--- src/rtl/fifo_arb_pkg.sv ---
// Shared types and helpers for the FIFO write-side arbiter.
// Optional feature macro: FIFO_ARB_BURST_EN (burst locking up to MAX_BURST beats).
package fifo_arb_pkg;

  // Arbiter FSM states
  typedef enum logic [0:0] {
    ARB_IDLE  = 1'b0,
    ARB_GRANT = 1'b1
  } arb_state_t;

  // Bits needed to hold values 0..n-1, never less than one bit
  function automatic int unsigned idx_width(input int unsigned n);
    return (n <= 2) ? 1 : $clog2(n);
  endfunction

endpackage

--- src/rtl/fifo_wr_arbiter_rr_pick.sv ---
// Stateless round-robin picker: first set request searching upward from last_id+1.
module rr_pick
  import fifo_arb_pkg::*;
#(
  parameter int unsigned NUM_REQ = 4,
  parameter int unsigned IDW     = idx_width(NUM_REQ)
) (
  input  logic [NUM_REQ-1:0] req,
  input  logic [IDW-1:0]     last_id,
  output logic               found,
  output logic [IDW-1:0]     winner
);

  int unsigned w_idx;

  // Walk offsets from farthest to nearest so the nearest set request wins
  always_comb begin
    found  = 1'b0;
    winner = '0;
    w_idx  = 0;
    for (int unsigned k = NUM_REQ; k >= 1; k--) begin
      w_idx = (32'(last_id) + k) % NUM_REQ;
      if (req[IDW'(w_idx)]) begin
        found  = 1'b1;
        winner = IDW'(w_idx);
      end
    end
  end

endmodule

--- src/rtl/fifo_wr_arbiter.sv ---
// Round-robin arbiter sharing one sync FIFO write port among NUM_REQ producers.
// Optional macro FIFO_ARB_BURST_EN: hold a grant for up to MAX_BURST beats;
// without it every accepted word releases the grant.
module fifo_wr_arbiter
  import fifo_arb_pkg::*;
#(
  parameter int unsigned NUM_REQ    = 4,
  parameter int unsigned DATA_WIDTH = 8,
  parameter int unsigned MAX_BURST  = 4
) (
  input  logic                            clk,
  input  logic                            rst_n,
  input  logic [NUM_REQ-1:0]              req_valid,
  input  logic [NUM_REQ*DATA_WIDTH-1:0]   req_data,
  output logic [NUM_REQ-1:0]              req_ready,
  input  logic                            fifo_full,
  output logic                            fifo_w_en,
  output logic [DATA_WIDTH-1:0]           fifo_data_in,
  output logic                            grant_valid,
  output logic [idx_width(NUM_REQ)-1:0]   grant_id
);

  localparam int unsigned IDW = idx_width(NUM_REQ);
  localparam logic [0:0] ST_IDLE  = ARB_IDLE;
  localparam logic [0:0] ST_GRANT = ARB_GRANT;

  // Reject configurations the arbiter cannot support
  if (NUM_REQ < 2 || MAX_BURST < 1) begin : g_bad_param
    $error("fifo_wr_arbiter: NUM_REQ must be >= 2 and MAX_BURST >= 1");
  end

  logic [0:0]     r_state, w_nxt_state;
  logic           r_grant_valid, w_nxt_grant_valid;
  logic [IDW-1:0] r_grant_id, w_nxt_grant_id;
  logic [IDW-1:0] r_last_id, w_nxt_last_id;

  logic           w_found;
  logic [IDW-1:0] w_winner;
  logic           w_hold_valid;
  logic           w_beat;
  logic           w_last_beat;

`ifdef FIFO_ARB_BURST_EN
  localparam int unsigned CNTW = idx_width(MAX_BURST + 1);
  logic [CNTW-1:0] r_beat_cnt, w_nxt_beat_cnt;

  // Final beat of a burst closes the grant
  assign w_last_beat = (r_beat_cnt == CNTW'(MAX_BURST - 1));
`else
  // Per-word round-robin: every beat is the last one
  assign w_last_beat = 1'b1;
`endif

  // Next holder candidate
  rr_pick #(
    .NUM_REQ (NUM_REQ),
    .IDW     (IDW)
  ) u_rr_pick (
    .req     (req_valid),
    .last_id (r_last_id),
    .found   (w_found),
    .winner  (w_winner)
  );

  // A beat needs a live grant, a valid holder, FIFO room and no reset this cycle
  assign w_hold_valid = req_valid[r_grant_id];
  assign w_beat       = (r_state == ST_GRANT) & w_hold_valid & ~fifo_full & rst_n;

  // FIFO write port and producer back-pressure
  assign fifo_w_en    = w_beat;
  assign req_ready    = w_beat ? (NUM_REQ'(1) << r_grant_id) : '0;
  assign fifo_data_in = req_data[r_grant_id*DATA_WIDTH +: DATA_WIDTH];
  assign grant_valid  = r_grant_valid;
  assign grant_id     = r_grant_id;

  // Next-state and grant bookkeeping
  always_comb begin
    w_nxt_state       = r_state;
    w_nxt_grant_valid = r_grant_valid;
    w_nxt_grant_id    = r_grant_id;
    w_nxt_last_id     = r_last_id;
`ifdef FIFO_ARB_BURST_EN
    w_nxt_beat_cnt    = r_beat_cnt;
`endif
    case (r_state)
      ST_IDLE: begin
        if (w_found) begin
          w_nxt_state       = ST_GRANT;
          w_nxt_grant_valid = 1'b1;
          w_nxt_grant_id    = w_winner;
          w_nxt_last_id     = w_winner;
`ifdef FIFO_ARB_BURST_EN
          w_nxt_beat_cnt    = '0;
`endif
        end
      end
      ST_GRANT: begin
`ifdef FIFO_ARB_BURST_EN
        if (w_beat) begin
          w_nxt_beat_cnt = r_beat_cnt + CNTW'(1);
        end
`endif
        // Holder withdrew, or its burst is used up
        if (!w_hold_valid || (w_beat && w_last_beat)) begin
          w_nxt_state       = ST_IDLE;
          w_nxt_grant_valid = 1'b0;
        end
      end
      default: begin
        w_nxt_state       = ST_IDLE;
        w_nxt_grant_valid = 1'b0;
      end
    endcase
  end

  // State registers with synchronous active-low reset
  always_ff @(posedge clk) begin
    if (!rst_n) begin
      r_state       <= ST_IDLE;
      r_grant_valid <= 1'b0;
      r_grant_id    <= '0;
      r_last_id     <= IDW'(NUM_REQ - 1);
`ifdef FIFO_ARB_BURST_EN
      r_beat_cnt    <= '0;
`endif
    end else begin
      r_state       <= w_nxt_state;
      r_grant_valid <= w_nxt_grant_valid;
      r_grant_id    <= w_nxt_grant_id;
      r_last_id     <= w_nxt_last_id;
`ifdef FIFO_ARB_BURST_EN
      r_beat_cnt    <= w_nxt_beat_cnt;
`endif
    end
  end

endmodule

--- config.mk ---
export PLATFORM = ihp-sg13g2
export DESIGN_NAME = fifo_wr_arbiter
export DESIGN_NICKNAME = d
export VERILOG_FILES = /design/src/rtl/fifo_arb_pkg.sv /design/src/rtl/fifo_wr_arbiter_rr_pick.sv /design/src/rtl/fifo_wr_arbiter.sv
export SDC_FILE = /design/constraint.sdc
export NUM_CORES = 1
export LEC_CHECK = 0
export BUFFER_PORTS_ARGS = -buffer_cell sg13g2_buf_2
export CAP_MARGIN = 25
export CELL_PAD_IN_SITES_DETAIL_PLACEMENT = 0
export CELL_PAD_IN_SITES_GLOBAL_PLACEMENT = 2
export CORE_MARGIN = 22
export CORE_UTILIZATION = 27
export DETAILED_ROUTE_END_ITERATION = 16
export PLACE_DENSITY_LB_ADDON = 0.1
export SLEW_MARGIN = 15
export SYNTH_ARGS = -nofsm -noshare
export SYNTH_HDL_FRONTEND = slang
export SYNTH_SLANG_ARGS = --single-unit
export TNS_END_PERCENT = 20
--- constraint.sdc ---
create_clock -name clk -period 2.5 [get_ports clk]
set_clock_uncertainty 0.05 [all_clocks]
set_input_delay 0.5 -clock clk [delete_from_list [all_inputs] [get_ports clk]]
set_output_delay 0.5 -clock clk [all_outputs]
set_load 0.03 [all_outputs]
==> results of run 1 <==
-- cells in the final DEF (no fill, tap or decap) --
cell,instances
nor3_1,3
nor4_1,1
dfrbpq_1,6
or2_1,2
nor2_2,2
nand2b_1,3
a21oi_1,10
a21o_1,2
nand2_2,1
inv_2,1
nand4_1,1
tiehi,6
nor2b_1,2
mux4_1,9
inv_1,5
o21ai_1,6
nand2_1,4
a221oi_1,1
mux2_1,1
buf_1,5
buf_2,57
nor2_1,5
nand3_1,2
-- cells by family (layout without fill, tap and decap cells) --
group | count (synthesis) | count (layout) | synth area share (%)
compound gates | 19 | 19 | 14.8
buf+inv | 12 | 68 | 13.7
flops | 6 | 6 | 23.6
mux | 10 | 10 | 29.0
other cells | 1 | 6 | 0.582
simple gates | 26 | 26 | 18.3
-- flip-flops by register name, indices dropped and copies added (netlist names) --
name / flops
r_last_id: 2
r_state: 1
grant_valid: 1
grant_id: 2
-- worst register-to-register path, stage delays in order (launching register included) --
cell and delay [ps]:
dfrbpq_1 190, buf_1 130, inv_1 70, mux2_1 160, a221oi_1 200, o21ai_1 110
a21o_1 120
-- stage by stage --
stage	cell area (um2)	total power, mW
after floorplan	1280	0.267
final	1700	0.348
after CTS	1700	0.352
after global placement	1670	0.307
after global routing	1700	0.366
after detailed placement	1670	0.306
-- routing by layer --
metal | vias up | GRT usage, % | routed length (um)
Metal5 | - | 0 | 0
Metal2 | 341 | 10.2 | 1980
Metal4 | 0 | 0 | 0
Metal1 | 399 | - | -
Metal3 | 0 | 6.98 | 1850
-- final timing paths --
check / end / slack (ps) / startpoint / cells past startpoint
setup reg to reg: r_last_id[0] / 1350 / r_last_id[0] / 6
hold / removal: r_last_id[0] / 270 / r_last_id[0] / 1
hold reg to reg: r_last_id[0] / 270 / r_last_id[0] / 1
setup / recovery: req_ready[3] / 610 / req_valid[0] / 7
-- cell type report --
| type | instances | area [um2] |
|---|---|---|
| inverter | 6 | 34.5 |
| clock buffer | 3 | 27.2 |
| tie | 6 | 43.5 |
| multi-input combinational | 55 | 775 |
| timing repair buffer | 59 | 526 |
| fill | 294 | 2650 |
| sequential | 6 | 294 |
-- power groups by stage --
stage / Clock, mW / Sequential [mW] / Combinational, mW
5_1_grt: 0.0505 / 0.154 / 0.162
3_3_place_gp: 0 / 0.154 / 0.153
3_5_place_dp: 0 / 0.155 / 0.152
6_report: 0.0449 / 0.153 / 0.150
2_1_floorplan: 0 / 0.153 / 0.114
4_1_cts: 0.0465 / 0.153 / 0.152
==> run_results.csv, run 1 <==
group,metric,value,unit
pwr,p_clk_share,12.9,%
synth,syn_inst,74,
timing,finalSetupViolCount,0,
worst_setup_path,crit_slowest_cell,"nand4_1",
worst_setup_path,cpMostUsedCell,"buf_2",
pwr,switching_share,30.4,%
floorplan,ioPinCount,55,
drt,first_pass_iters,4,
worst_setup_path,slowest_delay,210,ps
timing,max_freq,530,MHz
clocking,ctsResizeCount,0,
placement,gp_congestion,0.546,
worst_setup_path,critPathCaptureType,"output pin",
synth,ys_ff_latch,6,
global_routing,grt_overflow,0,
clocking,cts_buffers,3,
clocking,cts_buffer_depth,2,
drt,wire_per_inst,28.4,um
timing,finalMaxSlewViolations,0,
floorplan,fp.dieArea,0.0125,mm2
floorplan,coreArea,0.00435,mm2
clocking,cts_tree,"done",
finish,fin_cells,135,
global_routing,grt_max_degree,9,
timing,fin_crit_sh,75.5,%
run,maxCapViolations,0,
synth,synth_top_cell_area_share,27.5,%
pwr,p_comb_share,43.2,%
synth,yosys_warnings,1,
global_routing,grt_pass1_vias,801,
floorplan,fp.dieH,112,um
worst_setup_path,crit_chain,"buf_2 -> mux4_1 -> nand4_1 -> inv_2 -> nand2_2 -> nor2_2 -> buf_2",
pwr,p_seq_share,43.9,%
synth,syn-cell-area,0.00125,mm2
floorplan,initial_core_util,28.7,%
synth,synth_largest_area_cell,"mux4_1",
hold_path,hold_path.class,"register to register",
floorplan,die_x,112,um
timing,hold_viol,0,
timing,hold_ws,275,ps
drt,viasPerCell,5.48,
worst_setup_path,required,1950,ps
clocking,cts-root-buf,"buf_2",
status,status,"finished clean",
pwr,internal_power,242,uW
timing,setup_tns,0,ps
worst_setup_path,worst-setup-path-type,"input pin to output pin",
worst_setup_path,crit_family,"simple AND/OR/NAND/NOR gates",
placement,post-dp-hpwl,3350,um
synth,syn_avg_cell_area,16.8,um2
drt,drc,0,
global_routing,track_usage,4.19,%
clocking,clock_latency,140,ps
synth,synth_area_leaders,"mux4_1 (28%), dfrbpq_1 (24%), a21oi_1 (7.3%)",
worst_setup_path,path_buf_inv,3,
timing,fin_crit,1890,ps
pwr,p_per_area,204,mW/mm2
finish,nNetsFinal,176,
clocking,clk_pin_slew,40,ps
pwr,vdd_drop_max,1.35,mV
synth,yosysMostFrequentCell,"a21oi_1",
synth,yosysSeqAreaShare,23.6,%
timing,drv_fanout,0,
clocking,hold_buffers,0,
placement,dp_slack,623,ps
finish,diodes,0,
clocking,cts_num_sinks,6,
floorplan,nWellTaps,0,
drt,first_iter_violations,27,
placement,post-place-cells,132,
finish,fin_util,39.1,%
placement,io_buffers,54,
synth,synthFlopType,"dfrbpq_1",
finish,drive_above_1_share,45.2,%
timing,max_slew.worst_pin.slew,272,ps
drt,routed-via-count,740,
pwr,leakage,173,nW
finish,areaGrowthSynthToFinish,36.4,%
clocking,cts_setup_buffers,0,
drt,detail_route.wirelength,3830,um
timing,fin_ws,612,ps
worst_setup_path,cp-start-kind,"input pin",
worst_setup_path,arrival,1340,ps
synth,synthTopCellsByCount,"a21oi_1 (10), mux4_1 (9), dfrbpq_1 (6), o21ai_1 (6)",
clocking,cts_max_level,1,
worst_setup_path,path_max_fanout,7,
global_routing,grt_pass1_wl,5710,um
drt,drtAntennaViolNets,0,
floorplan,rows,17,
synth,yosysUniqueCellTypes,24,
timing,slew-limit-headroom,89.1,%
timing,grt_setup_unrepaired,"false",
pwr,p_sw,106,uW
global_routing,antenna_found_initial,0,
Power figures use the tool's default switching activity.
==> run 2: changes to the inputs <==
--- a/config.mk
+++ b/config.mk
@@ -10,7 +10,7 @@
 export CELL_PAD_IN_SITES_DETAIL_PLACEMENT = 0
 export CELL_PAD_IN_SITES_GLOBAL_PLACEMENT = 2
 export CORE_MARGIN = 22
-export CORE_UTILIZATION = 27
+export CORE_UTILIZATION = 25
 export DETAILED_ROUTE_END_ITERATION = 16
 export PLACE_DENSITY_LB_ADDON = 0.1
 export SLEW_MARGIN = 15
==> constraint.sdc (replaced) <==
create_clock -name clk -period 1.8 [get_ports clk]
set_clock_uncertainty 0.05 [all_clocks]
set_input_delay 0.36 -clock clk [delete_from_list [all_inputs] [get_ports clk]]
set_output_delay 0.36 -clock clk [all_outputs]
set_load 0.03 [all_outputs]
==> run 2 against run 1 <==
Compared with the run above: non-clock buffer count is 2 higher; global-route usage is 0.17 points lower; via count stayed put; total power is 49% higher; sequential power is 36% higher; utilization is 2.8 points lower; die area is 4.8% higher; register-to-register slack worse by 690 ps; cell count is 1.5% higher; critical path type unchanged; largest power group is now combinational cells.
==> run_results.csv, run 2 (same netlist as run 1, synthesis figures left out) <==
group,metric,value,unit
clocking,cts-root-buf,"buf_4",
run,maxCapViolations,0,
worst_setup_path,cp-start-kind,"input pin",
worst_setup_path,r2r_cells,6,
timing,finalSetupViolCount,0,
timing,hold_ws,277,ps
floorplan,fp.dieH,115,um
global_routing,track_usage,4.03,%
floorplan,ioPinCount,55,
floorplan,nWellTaps,0,
worst_setup_path,cpMostUsedCell,"buf_2",
worst_setup_path,slowest_delay,220,ps
timing,max_freq,623,MHz
placement,io_buffers,54,
timing,fin_crit_sh,89.2,%
global_routing,grt_overflow,0,
timing,max_slew.worst_pin.slew,262,ps
worst_setup_path,path_max_fanout,7,
clocking,hold_buffers,0,
drt,first_pass_iters,4,
finish,drive_above_1_share,44.5,%
timing,fin_crit,1610,ps
clocking,cts_max_level,1,
floorplan,initial_core_util,26.1,%
drt,routed-via-count,740,
drt,first_iter_violations,73,
worst_setup_path,required,1390,ps
worst_setup_path,critPathCaptureType,"output pin",
clocking,cts_buffer_depth,2,
clocking,cts_buffers,3,
finish,nNetsFinal,178,
floorplan,rows,18,
hold_path,hold_path.class,"register to register",
pwr,p_per_area,299,mW/mm2
floorplan,fp.dieArea,0.0131,mm2
global_routing,antenna_found_initial,0,
finish,diodes,0,
clocking,clk_pin_slew,30,ps
clocking,cts_tree,"done",
placement,gp_congestion,0.502,
drt,drtAntennaViolNets,0,
timing,hold_viol,0,
timing,drv_fanout,0,
drt,wire_per_inst,27.9,um
timing,grt_setup_unrepaired,"false",
finish,final_common_cell,"buf_2",
floorplan,coreArea,0.00477,mm2
timing,setup_tns,0,ps
timing,finalMaxSlewViolations,0,
drt,detail_route.wirelength,3830,um
worst_setup_path,crit_slowest_cell,"nand4_1",
global_routing,grt_pass1_wl,5510,um
finish,fillers,333,
worst_setup_path,crit_chain,"buf_2 -> mux4_1 -> nand4_1 -> inv_2 -> nand2_2 -> nor2_2 -> buf_2",
finish,final_cell_mix,"buf_2 (54), a21oi_1 (10), mux4_1 (9)",
global_routing,grt_pass1_vias,756,
worst_setup_path,arrival,1200,ps
clocking,clock_latency,160,ps
pwr,vdd_drop_max,1.99,mV
placement,post-dp-hpwl,3380,um
clocking,cts_setup_buffers,0,
floorplan,die_x,115,um
worst_setup_path,worst-setup-path-type,"input pin to output pin",
finish,areaGrowthSynthToFinish,38.9,%
clocking,ctsResizeCount,0,
timing,slew-limit-headroom,89.6,%
clocking,cts_num_sinks,6,
drt,drc,0,
hold_path,min_path_cells,2,
drt,viasPerCell,5.40,
global_routing,grt_max_degree,9,
pwr,leakage,196,nW
status,status,"finished clean",
[run 2: cell types whose count changed in the layout (fill, tap and decap cells not counted)]
cell | before | now
buf_2 | 57 | 54
buf_1 | 5 | 7
buf_4 | 0 | 3
[run 2: critical path, delay by kind of cell]
| family | cells | cell delay, ps |
|---|---|---|
| buffers and inverters | 3 | 280 |
| muxes | 1 | 200 |
| and+or+nand+nor | 3 | 350 |
[run 2: cell type report]
type                            instances  area [um2]  area share [%]
Tie cell                                6        43.5            2.52
Multi-Input combinational cell         55         775            44.8
Clock buffer                            3        43.5            2.52
Inverter                                6        34.5            1.99
Timing Repair Buffer                   61         541            31.2
Sequential cell                         6         294            17.0
[run 2: per-stage QoR]
step	util, %	instance area [um2]	cells	total power, mW	setup WS, ps
CTS	36.3	1730	137	0.523	197
floorplan	-	1280	79	0.371	221
global placement	35.4	1690	134	0.428	232
global route	36.3	1730	137	0.542	113
detailed placement	35.4	1690	134	0.427	200
finish	36.3	1730	137	0.517	195
[run 2: metal layers]
layer	up-vias	GRT usage [%]	wire, um
Metal3	2	6.00	1710
Metal2	333	10.8	2120
Metal4	0	0	2
Metal1	405	-	-
Metal5	-	0	0
[run 2: power by group]
part,internal [mW],total (mW),switching (mW)
logic,0.108,0.215,0.106
clock network,0.0607,0.0944,0.0335
registers,0.197,0.208,0.0113
total,0.365,0.517,0.151
[run 2: worst paths after layout]
check                from           end  slack, ps
min           grant_valid   grant_valid        280
max reg2reg  r_last_id[1]  r_last_id[0]        660
min reg2reg   grant_valid   grant_valid        280
max          req_valid[0]  req_ready[1]        190
==> run 3: changes to the inputs <==
==> constraint.sdc (replaced) <==
create_clock -name clk -period 1.5 [get_ports clk]
set_clock_uncertainty 0.05 [all_clocks]
set_input_delay 0.3 -clock clk [delete_from_list [all_inputs] [get_ports clk]]
set_output_delay 0.3 -clock clk [all_outputs]
set_load 0.03 [all_outputs]
==> run 3 against run 2 <==
Compared with the run above: count of clock-buffer cells in the layout unchanged; clock power increased by 20%; total power rose by 21%; sequential share of layout area shrank 0.19 points; combinational power increased by 23%; utilization is 0.65 points higher; setup slack got worse by 110 ps; register-to-register slack worse by 230 ps; via count decreased by 4.7%; non-clock buffer count is 3 higher.
==> run_results.csv, run 3 (same netlist as run 1, synthesis figures left out) <==
group,metric,value,unit
clocking,hold_buffers,0,
clocking,cts_buffers,3,
drt,detail_route.wirelength,3860,um
clocking,clock_latency,160,ps
clocking,cts_buffer_depth,2,
placement,io_buffers,54,
pwr,switching_share,29.3,%
worst_setup_path,required,1150,ps
timing,finalMaxSlewViolations,0,
finish,areaGrowthSynthToFinish,41.3,%
worst_setup_path,cpMostUsedCell,"buf_2",
floorplan,fp.dieArea,0.0131,mm2
floorplan,initial_core_util,26.1,%
pwr,p_seq_share,39.6,%
floorplan,fp.dieH,115,um
timing,fin_crit_sh,94.7,%
finish,fillers,333,
drt,viasPerCell,5.04,
worst_setup_path,critPathCaptureType,"output pin",
floorplan,rows,18,
global_routing,grt_overflow,0,
timing,hold_ws,274,ps
worst_setup_path,r2r_cells,6,
clocking,cts_setup_buffers,0,
global_routing,grt_pass1_wl,5490,um
floorplan,nWellTaps,0,
placement,dp_slack,55.5,ps
drt,first_pass_iters,4,
finish,nNetsFinal,181,
finish,multi_input_area,775,um2
finish,seqCellArea,296,um2
worst_setup_path,cp-start-kind,"input pin",
drt,drt-metal2-wl,2210,um
timing,fin_ws,80.0,ps
worst_setup_path,arrival,1070,ps
placement,placed_area,0.00171,mm2
worst_setup_path,slowest_delay,190,ps
pwr,leakage,193,nW
clocking,cts_max_level,1,
worst_setup_path,crit_chain,"buf_2 -> mux4_1 -> nand4_1 -> inv_2 -> nand2_2 -> nor2_2 -> buf_2",
timing,finalSetupViolCount,0,
pwr,p_sw,183,uW
floorplan,coreArea,0.00477,mm2
timing,grt_setup_unrepaired,"true",
timing,fin_crit,1420,ps
worst_setup_path,rr_endpoint,"r_last_id[0]",
placement,post-dp-hpwl,3450,um
hold_path,holdPathEnd,"grant_valid",
hold_path,hp-start,"rst_n",
drt,first_iter_violations,17,
finish,final_common_cell,"buf_2",
drt,route.metal3.wl,1660,um
pwr,vdd_drop_max,1.08,mV
worst_setup_path,crit_family,"simple AND/OR/NAND/NOR gates",
hold_path,hold_path.class,"input pin to register",
clocking,ctsResizeCount,0,
timing,drv_fanout,0,
hold_path,min_path_cells,3,
finish,diodes,0,
drt,wire_per_inst,27.6,um
global_routing,grt_max_degree,9,
worst_setup_path,r2r_slack,430,ps
drt,drc,0,
timing,hold_viol,0,
pwr,finalPower,624,uW
floorplan,die_x,115,um
finish,stdcell_area,0.00176,mm2
worst_setup_path,worstReg2RegStart,"r_last_id[0]",
timing,slew-limit-headroom,91.5,%
worst_setup_path,path_max_fanout,5,
finish,final_cell_mix,"buf_2 (54), a21oi_1 (10), mux4_1 (9), buf_1 (9)",
pwr,p_comb_share,42.4,%
clocking,cts-root-buf,"buf_4",
drt,dr_wl_metal4,0,um
finish,drive_above_1_share,45.0,%
global_routing,grt_pass1_vias,776,
worst_setup_path,crit_slowest_cell,"mux4_1",
pwr,p_per_area,354,mW/mm2
timing,max_freq,704,MHz
global_routing,antenna_found_initial,0,
status,status,"finished clean",
global_routing,track_usage,4.03,%
clocking,clk_pin_slew,30,ps
run,maxCapViolations,0,
drt,routed-via-count,705,
clocking,cts_num_sinks,6,
drt,drtAntennaViolNets,0,
placement,gp_congestion,0.508,
worst_setup_path,path_buf_inv,3,
pwr,internal_power,441,uW
timing,max_slew.worst_pin.slew,212,ps
pwr,p_clk_share,18.0,%
clocking,cts_tree,"done",
worst_setup_path,worst-setup-path-type,"input pin to output pin",
floorplan,ioPinCount,55,
## run 3: cell types whose count changed in the layout (fill, tap and decap cells not counted)
cell | previous run | this run
dfrbpq_1 | 6 | 5
dfrbpq_2 | 0 | 1
buf_4 | 3 | 4
buf_1 | 7 | 9
## run 3: tightest hold or removal path: stages
cell	delay [ps]
buf_2	80
o21ai_1	40
a21oi_1	30
## run 3: cell type report
type	count	area share [%]
Clock buffer	3	2.47
Inverter	6	1.96
Tie cell	6	2.47
Timing Repair Buffer	64	32.3
Multi-Input combinational cell	55	44.0
Sequential cell	6	16.8
## run 3: metal layers
metal	global-route usage, %	up-vias	part of all wire (%)
Metal2	10.7	293	57
Metal1	-	412	-
Metal4	0	0	0
Metal3	6.02	0	43
Metal5	0	-	0
## run 3: power groups by stage
stage / logic [mW] / registers (mW) / clock network [mW]
after global placement: 0.266 / 0.248 / 0
after CTS: 0.266 / 0.247 / 0.116
after detailed placement: 0.266 / 0.248 / 0
after floorplan: 0.189 / 0.256 / 0
final: 0.264 / 0.247 / 0.113
after global routing: 0.284 / 0.249 / 0.122
## run 3: through the flow
step                util, %  setup TNS (ps)  cells
finish                 36.9               0    140
global route           36.9           -7.38    140
CTS                    36.8               0    140
detailed placement     35.8               0    137
global placement       35.8               0    137
floorplan                 -               0     79
## run 3: worst max path at each step
stage / cells past startpoint / slack, ps / end / from
finish: 7 / 80 / req_ready[1] / req_valid[2]
global route: 4 / -7 / req_ready[0] / grant_id[0]
CTS: 4 / 30 / fifo_data_in[0] / grant_id[0]
detailed placement: 7 / 60 / req_ready[3] / req_valid[2]
global placement: 7 / 70 / req_ready[3] / req_valid[2]
floorplan: 4 / 20 / req_ready[0] / grant_id[0]
